===== config.mk =====
export PLATFORM = asap7
export DESIGN_NAME = hs_source
export DESIGN_NICKNAME = d
export VERILOG_FILES = /design/src/rtl/hs_pkg.sv /design/src/rtl/hs_lfsr32.sv /design/src/rtl/hs_source.sv
export SDC_FILE = /design/constraint.sdc
export NUM_CORES = 1
export LEC_CHECK = 0
export BUFFER_PORTS_ARGS = -buffer_cell BUFx2_ASAP7_75t_R
export CAP_MARGIN = 25
export CORE_MARGIN = 1
export CORE_UTILIZATION = 50
export CORNER = WC
export CTS_BUF_LIST = BUFx4_ASAP7_75t_R BUFx8_ASAP7_75t_R
export DETAILED_ROUTE_END_ITERATION = 16
export PLACE_DENSITY = 0.74
export SYNTH_ARGS = -nofsm -noshare
export SYNTH_HDL_FRONTEND = slang
export SYNTH_HIERARCHICAL = 1
export SYNTH_MINIMUM_KEEP_SIZE = 0
export SYNTH_SLANG_ARGS = --single-unit

===== constraint.sdc =====
# times in ps, capacitances in fF
create_clock -name clk -period 560 [get_ports clk]
set_input_delay 0 -clock clk [delete_from_list [all_inputs] [get_ports clk]]
set_output_delay 0 -clock clk [all_outputs]
set_load 2 [all_outputs]

===== src/rtl/hs_pkg.sv =====
// Shared types and constants for the handshake stream source.
package hs_pkg;

  typedef enum logic [1:0] {
    StIdle,
    StSend,
    StGap,
    StDone
  } hs_state_e;

  // Galois feedback taps for the 32-bit right-shifting LFSR
  localparam logic [31:0] LFSR_TAPS    = 32'h8020_0003;
  localparam logic [31:0] DEFAULT_SEED = 32'h0000_0001;

  // One LFSR step: shift right, fold taps back in when a one falls out
  function automatic logic [31:0] lfsr_next(input logic [31:0] s);
    logic [31:0] n;
    n = s >> 1;
    if (s[0]) n = n ^ LFSR_TAPS;
    return n;
  endfunction

endpackage


===== src/rtl/hs_lfsr32.sv =====
// 32-bit Galois LFSR pattern generator with synchronous seed load and step enable.
module hs_lfsr32
  import hs_pkg::*;
#(
  parameter logic [31:0] SEED = DEFAULT_SEED
) (
  input  logic        clk,
  input  logic        rst,
  input  logic        load,
  input  logic        adv,
  output logic [31:0] q
);

  logic [31:0] q_q, q_d;

  // Load has priority so a burst restart never sees a stale step
  always_comb begin
    q_d = q_q;
    if (load) begin
      q_d = SEED;
    end else if (adv) begin
      q_d = lfsr_next(q_q);
    end
  end

  // LFSR state register
  always_ff @(posedge clk or posedge rst) begin
    if (rst) begin
      q_q <= SEED;
    end else begin
      q_q <= q_d;
    end
  end

  assign q = q_q;

endmodule


===== src/rtl/hs_source.sv =====
// Valid/ready burst source: emits len words (counting or LFSR) with an optional idle
// gap between beats, holding valid/data stable across downstream stalls.
module hs_source
  import hs_pkg::*;
#(
  parameter int unsigned DATABIT = 32,
  parameter int unsigned LEN_BIT = 8,
  parameter logic [31:0] SEED    = DEFAULT_SEED
) (
  input  logic               clk,
  input  logic               rst,
  input  logic               start,
  input  logic [LEN_BIT-1:0] len,
  input  logic [3:0]         gap,
  input  logic               mode,
  output logic [DATABIT-1:0] out_data,
  output logic               out_valid,
  input  logic               out_ready,
  output logic               busy,
  output logic               done,
  output logic [LEN_BIT-1:0] beat_cnt
);

  hs_state_e          state_q, state_d;
  logic [LEN_BIT-1:0] len_q, len_d;
  logic [LEN_BIT-1:0] beat_cnt_q, beat_cnt_d;
  logic [LEN_BIT-1:0] beat_inc;
  logic [3:0]         gap_q, gap_d;
  logic [3:0]         gap_cnt_q, gap_cnt_d;
  logic               mode_q, mode_d;
  logic [31:0]        cnt_q, cnt_d;
  logic [31:0]        lfsr_w;
  logic [31:0]        pat_w;
  logic               start_acc;
  logic               accept;
  logic               last_beat;

  assign start_acc = start && (state_q == StIdle);
  // out_valid is exactly "in SEND", so acceptance needs only the state and ready
  assign accept    = (state_q == StSend) && out_ready;
  assign beat_inc  = beat_cnt_q + LEN_BIT'(1);
  assign last_beat = (beat_inc == len_q);

  // State register
  always_ff @(posedge clk or posedge rst) begin
    if (rst) begin
      state_q <= StIdle;
    end else begin
      state_q <= state_d;
    end
  end

  // Next-state logic
  always_comb begin
    state_d = state_q;
    unique case (state_q)
      StIdle: begin
        if (start) begin
          state_d = (len != '0) ? StSend : StDone;
        end
      end
      StSend: begin
        if (accept) begin
          if (last_beat) begin
            state_d = StDone;
          end else if (gap_q != 4'd0) begin
            state_d = StGap;
          end
        end
      end
      StGap: begin
        if (gap_cnt_q == 4'd1) begin
          state_d = StSend;
        end
      end
      StDone: begin
        state_d = StIdle;
      end
      default: state_d = StIdle;
    endcase
  end

  // State-decoded outputs; ready never feeds into valid
  always_comb begin
    out_valid = (state_q == StSend);
    busy      = (state_q != StIdle);
    done      = (state_q == StDone);
  end

  // Burst configuration, beat counter, gap counter and counting pattern next-state
  always_comb begin
    len_d      = len_q;
    gap_d      = gap_q;
    mode_d     = mode_q;
    beat_cnt_d = beat_cnt_q;
    cnt_d      = cnt_q;
    gap_cnt_d  = gap_cnt_q;
    if (start_acc) begin
      len_d      = len;
      gap_d      = gap;
      mode_d     = mode;
      beat_cnt_d = '0;
      cnt_d      = '0;
    end else if (accept) begin
      beat_cnt_d = beat_inc;
      cnt_d      = cnt_q + 32'd1;
      if (!last_beat) begin
        gap_cnt_d = gap_q;
      end
    end else if (state_q == StGap) begin
      gap_cnt_d = gap_cnt_q - 4'd1;
    end
  end

  // Datapath registers
  always_ff @(posedge clk or posedge rst) begin
    if (rst) begin
      len_q      <= '0;
      gap_q      <= '0;
      mode_q     <= 1'b0;
      beat_cnt_q <= '0;
      cnt_q      <= '0;
      gap_cnt_q  <= '0;
    end else begin
      len_q      <= len_d;
      gap_q      <= gap_d;
      mode_q     <= mode_d;
      beat_cnt_q <= beat_cnt_d;
      cnt_q      <= cnt_d;
      gap_cnt_q  <= gap_cnt_d;
    end
  end

  hs_lfsr32 #(
    .SEED(SEED)
  ) u_lfsr (
    .clk (clk),
    .rst (rst),
    .load(start_acc),
    .adv (accept),
    .q   (lfsr_w)
  );

  // Pattern select; data is shown in every state but only meaningful under valid
  always_comb begin
    pat_w    = mode_q ? lfsr_w : cnt_q;
    out_data = pat_w[DATABIT-1:0];
    beat_cnt = beat_cnt_q;
  end

endmodule


==> out/metrics.yaml, run 1 <==
outcome:
  status: "complete, no violations"
routing:
  drc: 0
  final_antenna_net_count: 0
  wl_m3_um: 772
  route.m4.wl_um: 131
  drt-vias-per-instance: 6.91
  wl_um: 1510
  vias: 5817
  wl_per_cell_um: 1.79
  drtIter0Drc: 120
  firstDrtPassIters: 4
  wl_m2_um: 571
setup_path:
  worstPathCellList: "OR2x2 -> OR5x1 -> OR4x1 -> OR4x1 -> BUFx3 -> OAI21x1 -> AND3x2"
  crit_type: "flop to flop"
  cp.required_ps: 628
  critPathMaxFanout: 21
  worstRegToRegCells: 7
  arrival_ps: 602
  max_stage_delay_ps: 99
  start_kind: "flop"
  cpMaxStageDelayCell: "DFFASRHQNx1"
  crit_path_frequent_cell: "OR4x1"
  r2r_slack_ps: 25
  endpoint_kind: "flop"
sta:
  skew_ps: 6.31
  fmax_mhz: 1870
  tightest_slew_ps: 215
  setup_viol: 0
  period_share: 0.955
  rsz0062_at_grt: "no"
  fin_crit_ps: 535
  max_slew_margin: 0.327
  final-hold-violation-count: 0
  maxSlewViolCount: 0
  hold_ws_ps: 7.04
yosys:
  syn_avg_cell_area_um2: 0.141
  synthCells: 601
  async_flop_share: 1.00
  ys_ff_latch: 91
  yosysWarnings: 33
  synth_cell_types: 30
  synth_area_um2: 84.8
  yosysSeqAreaShare: 0.407
  synth-main-ff-cell: "DFFASRHQNx1"
floorplan:
  die_area_um2: 226
  start_util: 0.516
  row_count: 47
  die_x_um: 15.0
  num_io_pins: 60
  die_h_um: 15.0
  core_area_um2: 164
finish:
  instances_no_fill: 842
  fillers: 842
  fin_nets: 760
  final_cell_mix: "BUFx2 (114), DFFASRHQNx1 (91), TIEHIx1 (91), NAND2x1 (77), INVx1 (64)"
  regArea_um2: 34.5
  syn_to_final_growth_pct: 9.30
  mostFrequentLayoutCell: "BUFx2"
  multiInputGateArea_um2: 38.0
  drive_above_1_share: 0.342
  num_antenna_cells: 0
placement:
  io_buffer_count: 59
  dp.cells: 792
  place.gp.congestion: 0.536
  hpwlAfterDp_um: 1110
pwr:
  power_density_nw_per_um2: 7070
  ir_worst_vdd_v: 0.00215
  power_uw: 655
  leakagePower_nw: 909
grt:
  track_usage: 0.0826
  first_global_vias: 5191
  grt_max_degree: 47
  grt_remaining_overflow: 0
  grt_first_pass_wirelength_um: 2460
clock_network:
  root_buffer: "BUFx4"
  clkSlewWorstSetupHoldPaths_ps: 39
  insertion_delay_ps: 96
  cts_hold_buf: 34
  cts_tree: "built"
  postCtsSetupBuffers: 0
  cts_resized: 0
  clock_sinks: 91
  h-tree-depth: 3
  clock_path_buffers: 2
  numCtsBuffers: 9
job:
  drv_cap: 0
min_path:
  min_path_type: "input pin to asynchronous set/reset pin"
flip-flops by register name, indices dropped and copies added, names as in the netlist:
register and cells:
beat_cnt 8, cnt_q 32, gap_cnt_q 4, gap_q 4
len_q 8, mode_q 1, state_q 2, u_lfsr/q 32
path summary, 6_finish.rpt:
kind | start | end
worst max-delay path | cnt_q[2] | cnt_q[31]
max in group asynchronous | rst | len_q[2]
worst min register to register | cnt_q[11] | cnt_q[11]
worst max register to register | cnt_q[2] | cnt_q[31]
min in group clk | len[5] | len_q[5]
worst min-delay path | rst | cnt_q[10]
layout make-up:
class | count | area share
inverters | 68 | 0.0332
well taps | 94 | 0.0296
clock inverters | 5 | 0.00346
repair buffers | 119 | 0.0953
flip-flops and latches | 91 | 0.372
tie cells | 91 | 0.0429
clock buffers | 11 | 0.0137
multi-input cells | 363 | 0.410
where the power goes:
part | leakage (nW) | switching, mW | total (mW) | internal [mW]
combinational | 690 | 0.191 | 0.357 | 0.165
sequential | 193 | 0.0313 | 0.214 | 0.183
clock | 25.7 | 0.0500 | 0.0844 | 0.0343
critical path: cells and delay by family (launching register included):
kind	cells	cell delay, ps
flops	1	99
simple gates	5	307
buf+inv	1	66
compound gates	1	30
stage by stage:
stage | util | setup WS, ps | setup TNS (ps) | cell area [um2]
floorplan | - | -22.9 | -143 | 88.7
global placement | 0.539 | 42.3 | 0 | 88.6
detailed placement | 0.539 | 33.3 | 0 | 88.6
CTS | 0.564 | 27.4 | 0 | 92.7
global route | 0.564 | 12.9 | 0 | 92.7
finish | 0.564 | 25.1 | 0 | 92.7
cell usage after synthesis (14+ instances only):
library cell   n  area share
DFFASRHQNx1   91        0.41
NAND2x1       77       0.079
INVx1         68       0.035
OAI21x1       52       0.072
OA211x2       45       0.062
OR3x1         35       0.036
BUFx6f        34       0.058
BUFx2         28       0.024
OA21x2        23       0.028
AND3x1        20       0.021
AND2x2        16       0.017
AO21x1        15       0.015
OR4x1         14       0.017
metal layers:
layer  up-vias  global-route usage  share of wire
M1        2189                   -              -
M2        3261               0.190           0.38
M3         326               0.168           0.51
M4          41              0.0217          0.087
M5           0              0.0235          0.023
M6           0                   0              0
M7           -                   0              0
kinds of logic (layout without fill, tap and decap cells):
kind of cell,after synthesis,count (layout),synth area share
AND/OR/NAND/NOR,196,196,0.211
AO/OA/AOI/OAI,147,147,0.199
buffers and inverters,145,203,0.144
flip-flops,91,91,0.407
XOR/XNOR,20,20,0.0378
other,2,91,0.00103
(Power assumes the default switching activity.)
==> run 2, diff against run 1 <==
--- a/config.mk
+++ b/config.mk
@@ -6,15 +6,13 @@
 export NUM_CORES = 1
 export LEC_CHECK = 0
 export BUFFER_PORTS_ARGS = -buffer_cell BUFx2_ASAP7_75t_R
-export CAP_MARGIN = 25
+export CAP_MARGIN = 30
 export CORE_MARGIN = 1
 export CORE_UTILIZATION = 50
 export CORNER = WC
 export CTS_BUF_LIST = BUFx4_ASAP7_75t_R BUFx8_ASAP7_75t_R
 export DETAILED_ROUTE_END_ITERATION = 16
-export PLACE_DENSITY = 0.74
+export PLACE_DENSITY = 0.75
 export SYNTH_ARGS = -nofsm -noshare
 export SYNTH_HDL_FRONTEND = slang
-export SYNTH_HIERARCHICAL = 1
-export SYNTH_MINIMUM_KEEP_SIZE = 0
 export SYNTH_SLANG_ARGS = --single-unit
==> run 2 against run 1 <==
- synthesized cell count shrank 9.8%
- sequential power shrank 18%
- utilization grew 4.1 points
- fmax shrank 1.9%
- global-route usage grew 0.36 points
- flip-flop and latch count is the same
- highest routed layer unchanged
==> out/metrics.yaml, run 2 <==
setup_path:
  r2r-start: "cnt_q[4]"
  r2r_slack_ps: 14  # -11 ps
  critPathTopFamily: "simple AND/OR/NAND/NOR gates"
  crit_type: "flop to flop"
  max_stage_delay_ps: 98  # about the same
  cp.required_ps: 628  # about the same
  start_kind: "flop"
  arrival_ps: 613  # +11 ps
  endpoint_kind: "flop"
  path_buf_inv: 0  # -1
  worstRegToRegCells: 6  # -1
  worstPathCellList: "OR5x1 -> OR4x2 -> OR5x1 -> OR4x1 -> XOR2x2 -> AND2x4"
  cpMaxStageDelayCell: "DFFASRHQNx1"
  timing.rr.end: "cnt_q[29]"
  startpoint: "cnt_q[4]"
  crit_path_frequent_cell: "OR5x1"
  critPathMaxFanout: 6  # -71%
yosys:
  synth_top_area_cell: "DFFASRHQNx1"
  yosys-top-cells-area: "DFFASRHQNx1 (45%), OA21x2 (6.8%), NAND2x1 (6.7%), BUFx2 (6.3%), AO32x1 (5.5%)"
  syn_avg_cell_area_um2: 0.142  # +0.31%
  synth_cell_types: 34  # +13%
  ys_ff_latch: 91  # unchanged
  synth_area_um2: 76.7  # -9.5%
  synthTopCellsByCount: "DFFASRHQNx1 (91), BUFx2 (66), NAND2x1 (59)"
  yosysWarnings: 1  # -97%
  synthCells: 542  # -9.8%
  synth_top_area_share: 0.450  # +0.0429
  synth.most_common_cell: "DFFASRHQNx1"
  synth-main-ff-cell: "DFFASRHQNx1"
  async_flop_share: 1.00  # unchanged
  yosysSeqAreaShare: 0.450  # +0.0429
routing:
  final_antenna_net_count: 0  # unchanged
  wl_um: 1420  # -5.8%
  drt-vias-per-instance: 6.83  # -1.2%
  firstDrtPassIters: 3  # -1
  vias: 5542  # -4.7%
  drtIter0Drc: 159  # +33%
  drc: 0  # unchanged
  wl_per_cell_um: 1.75  # -2.3%
clock_network:
  h-tree-depth: 3  # unchanged
  cts_tree: "built"
  root_buffer: "BUFx4"
  insertion_delay_ps: 95  # about the same
  clock_sinks: 91  # unchanged
  numCtsBuffers: 9  # unchanged
  clkSlewWorstSetupHoldPaths_ps: 39  # about the same
  clock_path_buffers: 2  # unchanged
floorplan:
  die_area_um2: 207  # -8.3%
  num_io_pins: 60  # unchanged
  core_area_um2: 150  # -9.0%
  start_util: 0.513  # -0.00283
  die_h_um: 14.4  # -4.2%
  die_x_um: 14.4  # -4.2%
  row_count: 45  # -4.3%
sta:
  final-hold-violation-count: 0  # unchanged
  max_slew_margin: 0.166  # -0.161
  period_share: 0.974  # +0.0190
  tightest_slew_ps: 267  # +51.4 ps
  fmax_mhz: 1830  # -1.9%
  setup_tns_ps: 0  # unchanged
  fin_crit_ps: 546  # +10.6 ps
  rsz0062_at_grt: "no"
  skew_ps: 6.19  # -0.124 ps
  maxSlewViolCount: 0  # unchanged
  setup_viol: 0  # unchanged
grt:
  track_usage: 0.0862  # +0.00357
  top_usage_layer: "M2"
  grt_util_m2: 0.191  # +0.000785
  use_m3: 0.180  # +0.0120
  first_global_vias: 5081  # -2.1%
  grt_first_pass_wirelength_um: 2360  # -4.1%
  grt_max_degree: 66  # +40%
  grt_remaining_overflow: 0  # unchanged
  use_m4: 0.0254  # +0.00364
min_path:
  min_path_type: "input pin to flop"
  holdPathStages: 5
  hold_path_startpoint: "gap[2]"
  whs_endpoint: "gap_q[2]"
finish:
  final_cell_mix: "BUFx2 (138), DFFASRHQNx1 (91), TIEHIx1 (91), NAND2x1 (59), INVx1 (56)"
  mostFrequentLayoutCell: "BUFx2"
  fin_nets: 734  # -3.4%
  drive_above_1_share: 0.377  # +0.0345
  num_antenna_cells: 0  # unchanged
  instances_no_fill: 812  # -3.6%
  syn_to_final_growth_pct: 17.9
pwr:
  power_density_nw_per_um2: 6410  # -9.3%
  ir_worst_vdd_v: 0.00193  # -10%
  power_uw: 580  # -11%
  leakagePower_nw: 884  # -2.8%
job:
  drv_cap: 0  # unchanged
outcome:
  status: "complete, no violations"
placement:
  place.gp.congestion: 0.539  # +0.50%
  dp.cells: 751  # -5.2%
  hpwlAfterDp_um: 996  # -10%
  io_buffer_count: 59  # unchanged
run 2: cell types whose count changed after synthesis, sizes merged, moves of 14 or more:
cell / previous run / this run
OAI21: 52 / 12
NAND2: 77 / 59
OA21: 23 / 51
OA211: 45 / 2
AO32: 5 / 36
OR3: 35 / 21
run 2: what timing repair did:
item / CTS / global route
hold endpoints to repair: 80 / 1
hold buffers: 44 / 1
setup buffers: 0 / 0
resized for setup: 0 / 0
run 2: logic make-up (layout without fill, tap and decap cells):
kind of cell	Yosys count	after routing	synth area share
flops	91	91	0.450
buf+inv	125	215	0.0983
other cells	1	91	0.000570
xor+xnor	26	26	0.0544
compound gates	128	128	0.188
simple gates	171	171	0.209
run 2: through the flow:
step	hold WS (ps)	worst slack [ps]	cell area, um2	utilization
6_report	12.2	14.5	90.4	0.605
5_1_grt	5.42	2.37	90.4	0.605
4_1_cts	4.00	15.7	90.4	0.604
3_5_place_dp	40.7	22.4	85.5	0.572
3_3_place_gp	40.5	28.4	85.5	0.572
2_1_floorplan	14.8	-15.7	80.7	-
run 2: where the power goes:
group | internal [mW] | total [mW] | switching (mW)
clock network | 0.0381 | 0.0855 | 0.0474
logic | 0.158 | 0.318 | 0.160
registers | 0.148 | 0.176 | 0.0286
total | 0.343 | 0.580 | 0.236
run 2: worst max path at each step:
stage	to	slack, ps	cells past startpoint
2_1_floorplan	cnt_q[29]	-16	7
3_3_place_gp	cnt_q[29]	28	6
3_5_place_dp	cnt_q[29]	22	6
4_1_cts	cnt_q[29]	16	6
5_1_grt	cnt_q[29]	2	6
6_report	cnt_q[29]	14	6
run 2: worst min-delay path, stage by stage:
cell	delay, ps
BUFx2	23
BUFx2	26
BUFx2	26
OA21x2	34
BUFx2	26
run 2: area by class of cell:
class / count / area [um2]
inverter: 57 / 2.54
tie: 91 / 3.98
clock inverter: 2 / 0.131
clock buffer: 14 / 1.50
fill: 772 / 59.2
multi-input combinational: 325 / 34.6
tap: 90 / 2.62
sequential: 91 / 34.5
timing repair buffer: 142 / 10.5
run 2: routing by layer:
layer  wire [um]  vias to the layer above
M1             -                     2096
M2           503                     3094
M3           751                      309
M4           137                       43
M5            32                        0
M6             0                        0
M7             0                        -
==> run 3, diff against run 2 <==
--- a/config.mk
+++ b/config.mk
@@ -5,14 +5,14 @@
 export SDC_FILE = /design/constraint.sdc
 export NUM_CORES = 1
 export LEC_CHECK = 0
-export BUFFER_PORTS_ARGS = -buffer_cell BUFx2_ASAP7_75t_R
 export CAP_MARGIN = 30
 export CORE_MARGIN = 1
-export CORE_UTILIZATION = 50
+export CORE_UTILIZATION = 45
 export CORNER = WC
 export CTS_BUF_LIST = BUFx4_ASAP7_75t_R BUFx8_ASAP7_75t_R
 export DETAILED_ROUTE_END_ITERATION = 16
-export PLACE_DENSITY = 0.75
+export DONT_BUFFER_PORTS = 1
+export PLACE_DENSITY = 0.65
 export SYNTH_ARGS = -nofsm -noshare
 export SYNTH_HDL_FRONTEND = slang
 export SYNTH_SLANG_ARGS = --single-unit
==> run 3 against run 2 <==
- combinational power down 10%
- final cell count down 3.7%
- non-clock buffer count down 36
- via count down 3.9%
- wire length up 2.9%
- hold slack worse by 2.3 ps
- clock-buffer cell count down 4
- clock power down 2.5%
- setup slack better by 6.5 ps
- sequential share of layout area up 1.0 points
- largest cell class unchanged
==> out/metrics.yaml, run 3 (synthesis gave the netlist of run 2 again) <==
routing:
  route.m4.wl_um: 109  # -20%
  firstDrtPassIters: 4  # +1
  wl_per_cell_um: 1.87  # +6.8%
  drtIter0Drc: 134  # -16%
  vias: 5325  # -3.9%
  wl_m2_um: 524  # +4.2%
  wl_m3_um: 798  # +6.3%
  drt-vias-per-instance: 6.81  # -0.23%
  wl_um: 1470  # +2.9%
  drc: 0  # unchanged
  final_antenna_net_count: 0  # unchanged
clock_network:
  h-tree-depth: 3  # unchanged
  clkSlewWorstSetupHoldPaths_ps: 42  # +3 ps
  numCtsBuffers: 9  # unchanged
  clock_path_buffers: 2  # unchanged
  clock_sinks: 91  # unchanged
  cts_tree: "built"
  root_buffer: "BUFx4"
  insertion_delay_ps: 96  # about the same
floorplan:
  num_io_pins: 60  # unchanged
  core_area_um2: 169  # +13%
  start_util: 0.455  # -0.0580
  die_h_um: 15.1  # +4.7%
  die_area_um2: 227  # +9.5%
  die_x_um: 15.1  # +4.7%
  row_count: 48  # +6.7%
setup_path:
  start_kind: "flop"
  critPathTopFamily: "simple AND/OR/NAND/NOR gates"
  r2r-start: "cnt_q[4]"
  arrival_ps: 606  # -7 ps
  cp.required_ps: 627  # about the same
  crit_path_frequent_cell: "OR5x1"
  crit_type: "flop to flop"
  path_buf_inv: 0  # unchanged
  worstPathCellList: "OR5x1 -> OR4x2 -> OR5x1 -> OR4x1 -> XOR2x2 -> AND2x4"
  max_stage_delay_ps: 102  # +4 ps
  critPathMaxFanout: 7  # +1
  startpoint: "cnt_q[4]"
  cpMaxStageDelayCell: "OR5x1"
  endpoint_kind: "flop"
sta:
  skew_ps: 7.66  # +1.47 ps
  setup_viol: 0  # unchanged
  tightest_slew_ps: 267  # +0.266 ps
  setup_slack_ps: 21.0  # +6.50 ps
  fin_crit_ps: 539  # -6.50 ps
  hold_ws_ps: 9.90  # -2.32 ps
  final-hold-violation-count: 0  # unchanged
  max_slew_margin: 0.165  # -0.000832
  setup_tns_ps: 0  # unchanged
  fmax_mhz: 1860  # +1.2%
  rsz0062_at_grt: "no"
  period_share: 0.963  # -0.0116
  maxSlewViolCount: 0  # unchanged
pwr:
  p_sw_uw: 234  # -0.80%
  ir_worst_vdd_v: 0.00210  # +8.8%
  p_seq_frac: 0.322  # +0.018
  p_sw_frac: 0.431  # +0.0245
  power_density_nw_per_um2: 6160  # -3.9%
  share_comb_of_total_power: 0.524  # -0.024
  leakagePower_nw: 834  # -5.6%
  clkPwrFrac: 0.154  # +0.006
  internal_power_uw: 308  # -10%
  power_uw: 543  # -6.4%
finish:
  syn_to_final_growth_pct: 14.7
  fin_area_um2: 88.0  # -2.7%
  drive_above_1_share: 0.344  # -0.0327
  fin_nets: 698  # -4.9%
  final_cell_mix: "BUFx2 (99), DFFASRHQNx1 (91), TIEHIx1 (91), NAND2x1 (59), INVx1 (56)"
  num_antenna_cells: 0  # unchanged
  mostFrequentLayoutCell: "BUFx2"
min_path:
  hold_path_startpoint: "gap[0]"
  min_path_type: "input pin to flop"
placement:
  dpl_worst_slack_ps: 14.0  # -8.33 ps
  place.gp.congestion: 0.537  # -0.43%
  io_buffer_count: 0  # -100%
  placed_area_um2: 81.4  # -4.9%
  hpwlAfterDp_um: 990  # -0.60%
grt:
  first_global_vias: 4943  # -2.7%
  grt_remaining_overflow: 0  # unchanged
  track_usage: 0.0801  # -0.00609
  grt_max_degree: 62  # -6.1%
  grt_first_pass_wirelength_um: 2370  # +0.13%
outcome:
  status: "complete, no violations"
job:
  drv_cap: 0  # unchanged
==> run 3: changes by cell type in the layout (fill, tap and decap cells not counted), sizes merged <==
cell,change
INV,+4
BUF,-40
==> run 3: power groups by stage <==
stage               clock network, mW  logic, mW  registers, mW
floorplan                           0      0.255          0.173
global placement                    0      0.265          0.178
detailed placement                  0      0.266          0.178
CTS                            0.0851      0.285          0.175
global route                   0.0899      0.300          0.177
finish                         0.0834      0.285          0.175
==> run 3: what timing repair did <==
item / 4_1_cts / 5_1_grt
setup buffers: 0 / 3
hold endpoints to repair: 113 / 0
hold buffers: 65 / 0
endpoints found under the setup margin: 0 / 1
==> run 3: area by class of cell <==
cell class / count / area [um2]
repair buffers: 106 / 8.00
well taps: 96 / 2.80
multi-input cells: 325 / 34.6
fillers: 867 / 80.6
inverters: 57 / 2.54
flip-flops and latches: 91 / 34.5
clock inverters: 6 / 0.481
tie cells: 91 / 3.98
clock buffers: 10 / 1.09
==> run 3: worst paths after layout <==
kind	depth (start not counted)	slack, ps	endpoint
setup / recovery	6	21	cnt_q[29]
hold / removal	5	10	gap_q[0]
setup reg to reg	6	21	cnt_q[29]
hold reg to reg	2	101	u_lfsr.q[16]
max in group asynchronous	5	480	u_lfsr.q[0]
min in group asynchronous	5	10	gap_q[3]
==> run 3: worst register-to-register path, stage delays in order, from the launching register on <==
cell and delay, ps:
DFFASRHQNx1 98, OR5x1 81, OR4x2 73, OR5x1 102, OR4x1 74, XOR2x2 56, AND2x4 27
==> run 3: layer usage <==
metal | up-vias | share of wire | track usage
M1 | 2024 | - | -
M2 | 3015 | 0.36 | 0.167
M3 | 241 | 0.54 | 0.178
M4 | 45 | 0.074 | 0.0230
M5 | 0 | 0.023 | 0.0207
M6 | 0 | 0 | 0
M7 | - | 0 | 0
==> run 3: stage by stage <==
step,cells,util
after floorplan,632,-
after global placement,698,0.482
after detailed placement,698,0.482
after CTS,779,0.520
after global routing,782,0.522
final,782,0.522
